<file path="src/rtl/multibyte_add_ctrl_pkg.sv">
// Shared definitions for the multi-byte add/subtract controller:
// FSM state encoding and the default lane count.
package multibyte_add_ctrl_pkg;

    localparam int NBYTES_DEFAULT = 4;

    typedef enum logic [1:0] {
        IDLE = 2'd0,
        ADD  = 2'd1,
        DONE = 2'd2
    } state_t;

endpackage

</file>
<file path="src/rtl/multibyte_add_ctrl_rca8.sv">
// RCA8: 8-bit ripple-carry adder lane used once by the controller,
// which reuses it sequentially for every byte lane.
module multibyte_add_ctrl_rca8 (
    input  logic [7:0] a,
    input  logic [7:0] b,
    input  logic       carryInput,
    output logic [7:0] sum,
    output logic       carryOutput
);

    logic [8:0] carryChain;

    // Ripple the carry bit by bit from LSB to MSB.
    always_comb begin
        sum           = '0;
        carryChain    = '0;
        carryChain[0] = carryInput;
        for (int i = 0; i < 8; i++) begin
            sum[i]          = a[i] ^ b[i] ^ carryChain[i];
            carryChain[i+1] = (a[i] & b[i]) | (carryChain[i] & (a[i] ^ b[i]));
        end
        carryOutput = carryChain[8];
    end

endmodule

</file>
<file path="src/rtl/multibyte_add_ctrl.sv">
// Multi-byte add/subtract controller: latches two W-bit operands on start,
// then pushes one byte lane per cycle (LSB first) through a single 8-bit
// adder, pulses done for one cycle and holds the result until the next op.
//
// Handshake: start is sampled on a rising edge and is accepted only when
// busy=0 (IDLE); it is ignored while busy=1, including the DONE cycle.
// done is a one-cycle pulse during which result/carry_out/overflow are
// valid; they then stay stable until the next accepted start.
module multibyte_add_ctrl
    import multibyte_add_ctrl_pkg::*;
#(
    parameter int NBYTES = NBYTES_DEFAULT
) (
    input  logic                  clk,
    input  logic                  rst,
    input  logic                  start,
    input  logic                  sub,
    input  logic [8*NBYTES-1:0]   a,
    input  logic [8*NBYTES-1:0]   b,
    output logic                  busy,
    output logic                  done,
    output logic [8*NBYTES-1:0]   result,
    output logic                  carry_out,
    output logic                  overflow,
    output state_t                dbgState
);

    localparam int W    = 8 * NBYTES;
    localparam int IDXW = (NBYTES > 1) ? $clog2(NBYTES) : 1;
    localparam logic [IDXW-1:0] LAST_IDX = IDXW'(NBYTES - 1);

    state_t            state;
    state_t            nextState;
    logic [W-1:0]      aReg;
    logic [W-1:0]      bReg;
    logic              subReg;
    logic [IDXW-1:0]   idx;
    logic              carryReg;
    logic [W-1:0]      resultReg;
    logic              carryOutReg;
    logic              overflowReg;

    logic [7:0]        laneA;
    logic [7:0]        laneB;
    logic [7:0]        laneSum;
    logic              laneCarry;
    logic              msbCarryIn;

    // Current lane operands; subtraction feeds the inverted b lane with
    // the initial carry set to 1 (two's complement a + ~b + 1).
    always_comb begin
        laneA = aReg[idx*8 +: 8];
        laneB = bReg[idx*8 +: 8] ^ {8{subReg}};
    end

    multibyte_add_ctrl_rca8 u_rca8 (
        .a           (laneA),
        .b           (laneB),
        .carryInput  (carryReg),
        .sum         (laneSum),
        .carryOutput (laneCarry)
    );

    // Carry into bit 7 recovered from the sum bit, used for signed overflow.
    assign msbCarryIn = laneA[7] ^ laneB[7] ^ laneSum[7];

    // State register.
    always_ff @(posedge clk) begin
        if (rst) begin
            state <= IDLE;
        end else begin
            state <= nextState;
        end
    end

    // Next-state and status decode.
    always_comb begin
        nextState = state;
        busy      = 1'b0;
        done      = 1'b0;
        case (state)
            IDLE: begin
                if (start) begin
                    nextState = ADD;
                end
            end
            ADD: begin
                busy = 1'b1;
                if (idx == LAST_IDX) begin
                    nextState = DONE;
                end
            end
            DONE: begin
                busy      = 1'b1;
                done      = 1'b1;
                nextState = IDLE;
            end
            default: begin
                nextState = IDLE;
            end
        endcase
    end

    // Datapath: operand capture, per-lane accumulation, final flags.
    always_ff @(posedge clk) begin
        if (rst) begin
            aReg        <= '0;
            bReg        <= '0;
            subReg      <= 1'b0;
            idx         <= '0;
            carryReg    <= 1'b0;
            resultReg   <= '0;
            carryOutReg <= 1'b0;
            overflowReg <= 1'b0;
        end else begin
            case (state)
                IDLE: begin
                    if (start) begin
                        aReg     <= a;
                        bReg     <= b;
                        subReg   <= sub;
                        idx      <= '0;
                        carryReg <= sub;
                    end
                end
                ADD: begin
                    resultReg[idx*8 +: 8] <= laneSum;
                    carryReg              <= laneCarry;
                    if (idx == LAST_IDX) begin
                        carryOutReg <= laneCarry;
                        overflowReg <= msbCarryIn ^ laneCarry;
                    end else begin
                        idx <= idx + 1'b1;
                    end
                end
                default: begin
                end
            endcase
        end
    end

    assign result    = resultReg;
    assign carry_out = carryOutReg;
    assign overflow  = overflowReg;
    assign dbgState  = state;

endmodule

</file>
<file path="config.mk">
export PLATFORM = ihp-sg13g2
export DESIGN_NAME = multibyte_add_ctrl
export DESIGN_NICKNAME = d
export VERILOG_FILES = /design/src/rtl/multibyte_add_ctrl_pkg.sv /design/src/rtl/multibyte_add_ctrl_rca8.sv /design/src/rtl/multibyte_add_ctrl.sv
export SDC_FILE = /design/constraint.sdc
export NUM_CORES = 1
export LEC_CHECK = 0
export BUFFER_PORTS_ARGS = -buffer_cell sg13g2_buf_1
export CAP_MARGIN = 0
export CELL_PAD_IN_SITES_DETAIL_PLACEMENT = 0
export CELL_PAD_IN_SITES_GLOBAL_PLACEMENT = 1
export CORE_ASPECT_RATIO = 0.6
export CORE_UTILIZATION = 40
export CTS_CLUSTER_SIZE = 8
export DETAILED_ROUTE_END_ITERATION = 8
export PLACE_DENSITY = 0.77
export SLEW_MARGIN = 0
export SYNTH_ARGS = -nofsm -noshare
export SYNTH_HDL_FRONTEND = slang
export SYNTH_SLANG_ARGS = --single-unit
</file>
<file path="constraint.sdc">
create_clock -name clk -period 1.6 [get_ports clk]
set_input_delay 0.08 -clock clk [delete_from_list [all_inputs] [get_ports clk]]
set_output_delay 0.08 -clock clk [all_outputs]
set_load 0.02 [all_outputs]
</file>
==> results of run 1 <==
==> placed cells by master (no fill, tap or decap), types with 7 or more instances in the layout <==
master         count
nor2b_1            7
nand2_1          148
dfrbpq_1         103
a21oi_2           16
nor3_1            16
a22oi_1            9
nor3_2            14
nand2b_1          12
tiehi            104
inv_1             21
buf_2             28
dlygate4sd3_1     65
buf_16            17
buf_1            247
nand3_1           11
nor2_2            10
mux4_1            16
nor2_1            38
buf_8             11
and2_1            10
o21ai_1           31
a21oi_1           85
xnor2_1           12
==> through the flow <==
step | area, um^2 | util, % | total power (W) | hold WS, ns
CTS | 14900 | 59.0 | 0.00699 | 0.0782
floorplan | 11300 | - | 0.00426 | 0.186
global placement | 12800 | 50.5 | 0.00450 | 0.248
detailed placement | 12800 | 50.5 | 0.00453 | 0.253
finish | 15200 | 60.0 | 0.00699 | 0.0941
global route | 15200 | 60.0 | 0.00724 | 0.116
==> final cells by class <==
class                      instances  area share, %
clock buffer                      17           4.93
clock inverter                     8          0.286
inverter                          13          0.466
multi-input combinational        484           33.2
sequential                       104           33.5
tie                              104           4.97
timing repair buffer             354           22.6
==> worst max path at each step <==
| stage | end | depth (start not counted) |
|---|---|---|
| after global placement | result[4]$_SDFFE_PP0P_ | 10 |
| after global routing | result[22]$_SDFFE_PP0P_ | 12 |
| final | result[13]$_SDFFE_PP0P_ | 13 |
| after CTS | result[11]$_SDFFE_PP0P_ | 11 |
| after detailed placement | result[4]$_SDFFE_PP0P_ | 10 |
| after floorplan | result[15]$_SDFFE_PP0P_ | 12 |
==> layer usage <==
layer | vias up | part of all wire, %
Metal1 | 3094 | -
Metal3 | 189 | 43
Metal5 | - | 0
Metal4 | 0 | 4.4
Metal2 | 2553 | 52
==> power groups by stage <==
stage | registers [W] | clock network (W) | logic, W
final | 0.00372 | 0.00231 | 0.000970
after global routing | 0.00373 | 0.00245 | 0.00107
after CTS | 0.00372 | 0.00236 | 0.000914
after detailed placement | 0.00375 | 0 | 0.000774
after global placement | 0.00375 | 0 | 0.000755
after floorplan | 0.00375 | 0 | 0.000507
==> cell families after synthesis <==
| logic type | count (synthesis) | synth area share [%] |
|---|---|---|
| simple gates | 299 | 23.5 |
| compound gates | 149 | 13.6 |
| flops | 104 | 48.2 |
| buf+inv | 70 | 5.99 |
| mux | 21 | 6.62 |
| xor+xnor | 15 | 2.06 |
| other cells | 1 | 0.0686 |
==> state kept, by name (all words and copies together), names as in the netlist <==
name and flops:
dbgState 2, subReg 1, carry_out 1, result 32, bReg 32, idx 2
carryReg 1, overflow 1, aReg 32
==> worst register-to-register path, stage by stage (launching register included) <==
cell and delay [ns]:
dfrbpq_2 0.25, buf_8 0.11, buf_16 0.07, mux4_1 0.30, inv_1 0.12, nor3_2 0.07, nor4_2 0.12, buf_2 0.13
buf_1 0.09, buf_1 0.08, nor4_2 0.05, nor4_2 0.15, nand2_2 0.14, a21oi_2 0.09
==> timing repair <==
action / CTS / global route
hold buffers: 65 / 0
pin swaps: 22 / 18
gates resized for setup: 21 / 28
endpoints found under the setup margin: 31 / 34
hold endpoints to repair: 65 / 0
setup buffers: 28 / 13
==> flow_summary.ini, run 1 <==
[critical_path]
critPathTopFamily = buffers and inverters
r2r_start = idx[0]$_SDFFE_PP0P_
end_kind = flip-flop
reg2reg_to = result[13]$_SDFFE_PP0P_
path_common_cell = nor4_2
crit_path_start_kind = flip-flop
crit_type = flip-flop to flip-flop
worstSetupStartpoint = idx[0]$_SDFFE_PP0P_
crit_arrival_ns = 2.05
crit_buf_inv = 6
r2r_cells = 13
crit_chain = buf_8, buf_16, mux4_1, inv_1, nor3_2, nor4_2, buf_2, buf_1, buf_1, nor4_2, nor4_2, nand2_2, a21oi_2
critPathMaxFanout = 6
worstPathRequired_ns = 1.78
r2r_slack_ns = -0.27
cpMaxStageDelayCell = mux4_1
slowest_delay_ns = 0.30

[detailed_routing]
route.vias.total = 5836
route.detailed.drc = 0
drt_wl_total_um = 25500
drtAntennaViolNets = 0
metal4_length_um = 1130
via_per_inst = 5.38
post_drt_wl_per_cell_um = 23.5
first_pass_iters = 4
drt_iter0_markers = 286
route.metal3.wl_um = 11000
wl_metal2_um = 13300

[sta]
tightest_slew_ns = 0.293
tns_ns = -6.14
layout_setup_ws_ns = -0.270
slew_violations = 0
skew_ns = 0.00682
slew_headroom_pct = 88.3
period_needed_ns = 1.87
hold_violations = 0
drv_fanout = 1
setup_violations = 27
rsz0062_at_grt = true
fmax_mhz = 535
finalCritPeriodShare_pct = 117

[run_status]
violations = fanout limit, setup timing
status = finished with violations

[die]
dieArea_mm2 = 0.0394
core_area_mm2 = 0.0253
io_pins = 106
start_util_pct = 41.8
die_x_um = 245
rows = 32
dieHeight_um = 161
tap_cells = 0

[global_route]
grt_pass1_wl_um = 40000
grt.busiest_layer = Metal2
antenna_found_initial = 0
use_metal4_pct = 0.371
metal3_usage_pct = 13.6
track_usage_pct = 8.64
gr-usage-metal2_pct = 21.6
grt_pass1_vias = 6050
grt_overflow = 0
grt_max_degree = 17

[place]
hpwl_um = 19700
port_buffers = 105
post-place-ws_ns = -0.300
dp_cells = 959
gp_congestion = 0.520

[final_layout]
multiInputGateArea_mm2 = 0.00505
stdcell_count = 1084
area_growth_pct = 43.8
layout.nets = 1146
diodes = 0
layout-drive-gt1-share_pct = 10.2
fillCellCount = 1345
seq_area_mm2 = 0.00510

[power]
seq_power_share_pct = 53.1
comb_power_share_pct = 13.9
switching_share_pct = 19.3
p_per_area_mw_per_mm2 = 460
pwr-share-clk_pct = 33.0
vdd_drop_max_mv = 6.81
p_sw_w = 0.00135
p_leak_nw = 728
p_int_w = 0.00565

[clock_network]
cts_sinks = 104
ctsLongestPathBuffers = 2
clock_tree.root_cell = buf_8
cts_tree = done
insertion_delay_ns = 0.30
htreeDepth = 4
cts_buffers = 17
path_clk_slew_ns = 0.03

[worst_hold_path]
whs_path_depth = 3
hold_path_end = dbgState[0]$_SDFFE_PP0P_
hold_start = start
hp-class = primary input to flip-flop

[logic_synthesis]
synth_area_leaders = dfrbpq_1 (48%), nand2_1 (10%), a21oi_1 (8.2%), mux4_1 (5.8%), nor2_1 (3.3%)
ys_seq_area_share_pct = 48.2
yosysTopAreaCell = dfrbpq_1
synth_top_area_share_pct = 48.2
synthTopCellsByCount = nand2_1 (148), dfrbpq_1 (104), a21oi_1 (95)
syn_area_mm2 = 0.0106
yosysMostFrequentCell = nand2_1
synth_cell_types = 39
ys_ff_latch = 104
syn_area_per_cell_um2 = 16.0
yosysWarnings = 1
synth_ff_type = dfrbpq_1
syn_inst = 659

[job]
cap_violations = 0
Note: power is estimated with default switching activity, not from simulation.
==> run 2, diff against run 1 <==
PLACE_DENSITY = 0.74   (was 0.77)
clock period = 2.1 ns   (was 1.6 ns; I/O delays follow)
==> run 2 against run 1 <==
The flow finishes with violations (fanout limit). Combinational power fell by 37%. Die area stayed put. Final area is 8.8% lower. Sequential share of layout area rose by 3.2 points. Global-route usage shrank 0.50 points. Total power down 26%. Clock skew decreased by 0.0021 ns. Sequential power fell by 24%. Setup slack better by 0.37 ns. Register-to-register slack improved by 0.37 ns. Largest cell class unchanged.
==> flow_summary.ini, run 2 (synthesized netlist as in run 1, its figures left out) <==
[critical_path]
r2r_slack_ns = 0.10
critPathMaxFanout = 8
worstPathRequired_ns = 2.27
crit_arrival_ns = 2.16
crit_buf_inv = 2
worstSetupStartpoint = idx[0]$_SDFFE_PP0P_
crit_path_start_kind = flip-flop
cpMaxStageDelayCell = mux4_1
path_common_cell = nor2_1
slowest_delay_ns = 0.35
r2r_start = idx[0]$_SDFFE_PP0P_
critPathTopFamily = simple AND/OR/NAND/NOR gates
crit_chain = buf_2, mux4_1, nor2_1, a21oi_1, a22oi_1, buf_1, nor2_1, xnor2_1, nor2_1, nor3_1
crit_type = flip-flop to flip-flop
end_kind = flip-flop

[final_layout]
final_util_pct = 54.8
layout.nets = 1024
layout_commonest_cell = buf_1
seq_area_mm2 = 0.00509
diodes = 0
multiInputGateArea_mm2 = 0.00485
fillCellCount = 1406
area_growth_pct = 31.1
final_cell_mix = buf_1 (158), nand2_1 (148), dfrbpq_1 (104), tiehi (104), a21oi_1 (95)
layout-drive-gt1-share_pct = 4.47

[run_status]
violations = fanout limit
status = finished with violations

[detailed_routing]
metal4_length_um = 339
route.metal3.wl_um = 10700
route.detailed.drc = 0
drtAntennaViolNets = 0
drt_iter0_markers = 204
first_pass_iters = 4
post_drt_wl_per_cell_um = 24.7
via_per_inst = 5.49
drt_wl_total_um = 23700
wl_metal2_um = 12700
route.vias.total = 5277

[worst_hold_path]
hold_start = sub
hp-class = primary input to flip-flop

[global_route]
antenna_found_initial = 0
grt_pass1_wl_um = 37400
metal3_usage_pct = 13.4
grt_pass1_vias = 5576
grt.busiest_layer = Metal2
grt_max_degree = 17
track_usage_pct = 8.15
use_metal4_pct = 0
grt_overflow = 0
gr-usage-metal2_pct = 19.9

[clock_network]
insertion_delay_ns = 0.30
htreeDepth = 4
path_clk_slew_ns = 0.03
cts_tree = done
cts_sinks = 104
cts_buffers = 17
ctsLongestPathBuffers = 2
clock_tree.root_cell = buf_8

[die]
dieArea_mm2 = 0.0394
dieHeight_um = 161
start_util_pct = 41.8
tap_cells = 0
die_x_um = 245
io_pins = 106
core_area_mm2 = 0.0253
rows = 32

[power]
p_per_area_mw_per_mm2 = 374
p_leak_nw = 794
vdd_drop_max_mv = 11.6

[place]
gp_congestion = 0.497
port_buffers = 105
hpwl_um = 19000

[sta]
setup_violations = 0
skew_ns = 0.00477
finalCritPeriodShare_pct = 95.1
tns_ns = 0
fmax_mhz = 501
tightest_slew_ns = 0.453
hold_violations = 0
drv_fanout = 1
rsz0062_at_grt = false
slew_headroom_pct = 81.9
slew_violations = 0
period_needed_ns = 2.00

[job]
cap_violations = 0
==> run 2: cell types whose count changed in the layout (fill, tap and decap cells not counted), sizes merged <==
cell,delta
buf,-121
dlygate4sd3,-1
==> run 2: routing by layer <==
metal   vias up  part of all wire, %
Metal5        -                 0.20
Metal4        4                  1.4
Metal3       77                   45
Metal2     2356                   53
Metal1     2840                    -
==> run 2: tightest hold or removal path, cell delays in order <==
cell     delay, ns
buf_1         0.08
nand2_1       0.06
a21oi_1       0.08
==> run 2: layout make-up <==
cell class,count,share of cell area (%)
inverter,13,0.510
sequential,104,36.7
tie,104,5.44
clock inverter,8,0.314
clock buffer,17,5.41
timing repair buffer,232,16.6
multi-input combinational,484,35.0
==> run 2: worst paths after layout <==
| check | to | cells after the start |
|---|---|---|
| setup reg to reg | result[2]$_SDFFE_PP0P_ | 10 |
| hold reg to reg | bReg[8]$_SDFFE_PP0P_ | 2 |
| setup / recovery | result[2]$_SDFFE_PP0P_ | 10 |
| hold / removal | subReg$_SDFFE_PP0P_ | 3 |
==> run 2: through the flow <==
stage	power, W	setup slack [ns]	cells	hold slack (ns)	area, um^2
after floorplan	0.00324	0.435	762	0.211	11300
after global placement	0.00337	0.189	872	0.271	12000
after detailed placement	0.00339	0.114	872	0.275	12000
after CTS	0.00521	0.113	961	0.0453	13800
after global routing	0.00536	0.000149	962	0.0504	13900
final	0.00519	0.103	962	0.0683	13900
==> run 2: where the power goes <==
group	switching (W)	internal [W]	total, W
logic	0.000339	0.000269	0.000608
registers	0.0000375	0.00280	0.00283
clock network	0.000592	0.00115	0.00174
total	0.000969	0.00422	0.00519
==> run 2: repair_timing <==
action | in CTS | in global routing
endpoints found under the hold margin | 64 | 0
setup buffers | 0 | 1
hold buffers | 64 | 0
gates resized for setup | 0 | 1
endpoints found under the setup margin | 0 | 5
==> run 3, diff against run 2 <==
REMOVE_ABC_BUFFERS = 1   (was unset)
==> run 3 against run 2 <==
The run still ends with fanout limit unresolved. Maximum frequency increased by 2.6%. Final cell count increased by 0.62%. Setup slack improved by 0.050 ns. Die area unchanged. Critical endpoint is now result[23]$_SDFFE_PP0P_. Flip-flop and latch count unchanged. Via count about the same. Sequential share of layout area decreased by 0.096 points. Final area increased by 0.26%. Register-to-register slack improved by 0.05 ns. Total power decreased by 0.21%. First-iteration DRC count decreased by 0.98%. Wire length decreased by 6.2%. Largest power group unchanged.
==> flow_summary.ini, run 3 (synthesized netlist as in run 1, its figures left out) <==
[critical_path]
r2r_slack_ns = 0.15
crit_path_start_kind = flip-flop
worstPathRequired_ns = 2.28
r2r_cells = 10
end_kind = flip-flop
crit_arrival_ns = 2.13
r2r_start = idx[0]$_SDFFE_PP0P_
critPathCapture = result[23]$_SDFFE_PP0P_
reg2reg_to = result[23]$_SDFFE_PP0P_
crit_type = flip-flop to flip-flop
worstSetupStartpoint = idx[0]$_SDFFE_PP0P_
critPathMaxFanout = 7

[sta]
drv_fanout = 1
fmax_mhz = 514
setup_violations = 0
hold_violations = 0
period_needed_ns = 1.95
finalCritPeriodShare_pct = 92.7
hold-worst-slack_ns = 0.00689
skew_ns = 0.00622
slew_violations = 0
slew_headroom_pct = 89.4
tightest_slew_ns = 0.266
rsz0062_at_grt = false

[clock_network]
cts_tree = done
cts_buffers = 17
clock_tree.root_cell = buf_8
cts_sinks = 104
path_clk_slew_ns = 0.03
htreeDepth = 4
insertion_delay_ns = 0.30
ctsLongestPathBuffers = 2

[final_layout]
layout-drive-gt1-share_pct = 4.65
diodes = 0
area_growth_pct = 31.5
fillCellCount = 1397
layout.nets = 1030
final_util_pct = 54.9
layout_commonest_cell = buf_1
final_cell_mix = buf_1 (164), nand2_1 (148), dfrbpq_1 (104), tiehi (104), a21oi_1 (94)
stdcell_count = 968

[place]
hpwl_um = 17600
gp_congestion = 0.524
dp_cells = 872
port_buffers = 105

[die]
start_util_pct = 41.8
dieHeight_um = 161
rows = 32
core_area_mm2 = 0.0253
tap_cells = 0
dieArea_mm2 = 0.0394
die_x_um = 245
io_pins = 106

[power]
vdd_drop_max_mv = 6.15
p_leak_nw = 794
p_per_area_mw_per_mm2 = 372

[worst_hold_path]
hp-class = primary input to flip-flop

[global_route]
antenna_found_initial = 0
grt_pass1_vias = 5629
grt_max_degree = 17
grt_pass1_wl_um = 35600
grt_overflow = 0
track_usage_pct = 7.66

[detailed_routing]
post_drt_wl_per_cell_um = 23.0
route.detailed.drc = 0
drtAntennaViolNets = 0
route.vias.total = 5282
first_pass_iters = 4
drt_iter0_markers = 202
via_per_inst = 5.46
drt_wl_total_um = 22300

[job]
cap_violations = 0

[run_status]
status = finished with violations
violations = fanout limit
-- run 3: worst min-delay path by stage --
stage,startpoint,endpoint,slack (ns),cells after the start
after detailed placement,a[25],aReg[25]$_SDFFE_PP0P_,0.28,3
after floorplan,rst,result[12]$_SDFFE_PP0P_,0.15,1
after global routing,b[12],bReg[12]$_SDFFE_PP0P_,0.006,3
after CTS,b[12],bReg[12]$_SDFFE_PP0P_,0.003,3
final,b[12],bReg[12]$_SDFFE_PP0P_,0.007,3
after global placement,b[13],bReg[13]$_SDFFE_PP0P_,0.27,3
-- run 3: where the power goes --
| group | internal [W] | total (W) | switching (W) |
|---|---|---|---|
| clock | 0.00115 | 0.00175 | 0.000593 |
| combinational | 0.000270 | 0.000598 | 0.000327 |
| sequential | 0.00280 | 0.00283 | 0.0000355 |
-- run 3: critical path: stages, from the launching register on --
cell,delay (ns)
dfrbpq_1,0.22
buf_2,0.18
buf_4,0.17
mux4_1,0.29
and2_1,0.12
a21o_1,0.11
mux2_1,0.11
or3_1,0.17
nand2b_2,0.19
and4_1,0.11
or3_1,0.15
-- run 3: routing by layer --
layer / vias to the layer above / GRT usage [%] / routed length [um]
Metal5: - / 0 / 36
Metal1: 2852 / - / -
Metal3: 81 / 13.3 / 10700
Metal2: 2345 / 17.8 / 11100
Metal4: 4 / 0.0786 / 393
-- run 3: cell type report --
type	count	area, um^2	area share [%]
Sequential cell	104	5090	36.7
Multi-Input combinational cell	484	4850	34.9
Timing Repair Buffer	238	2340	16.8
Tie cell	104	755	5.43
Clock buffer	17	749	5.39
Inverter	13	70.8	0.509
Clock inverter	8	43.5	0.313
-- run 3: metrics by stage --
step	worst slack [ns]	setup TNS, ns	total power (W)	area, um^2
6_report	0.153	0	0.00518	13900
5_1_grt	0.000661	0	0.00536	13900
4_1_cts	0.0647	0	0.00520	13800
3_5_place_dp	0.0806	0	0.00338	12000
3_3_place_gp	0.109	0	0.00337	12000
2_1_floorplan	-0.0709	-0.126	0.00319	10800
-- run 3: what timing repair did --
action | in CTS | in global routing
endpoints found under the setup margin | 0 | 14
resized for setup | 0 | 7
hold buffers | 63 | 1
setup buffers | 0 | 7
endpoints found under the hold margin | 63 | 1
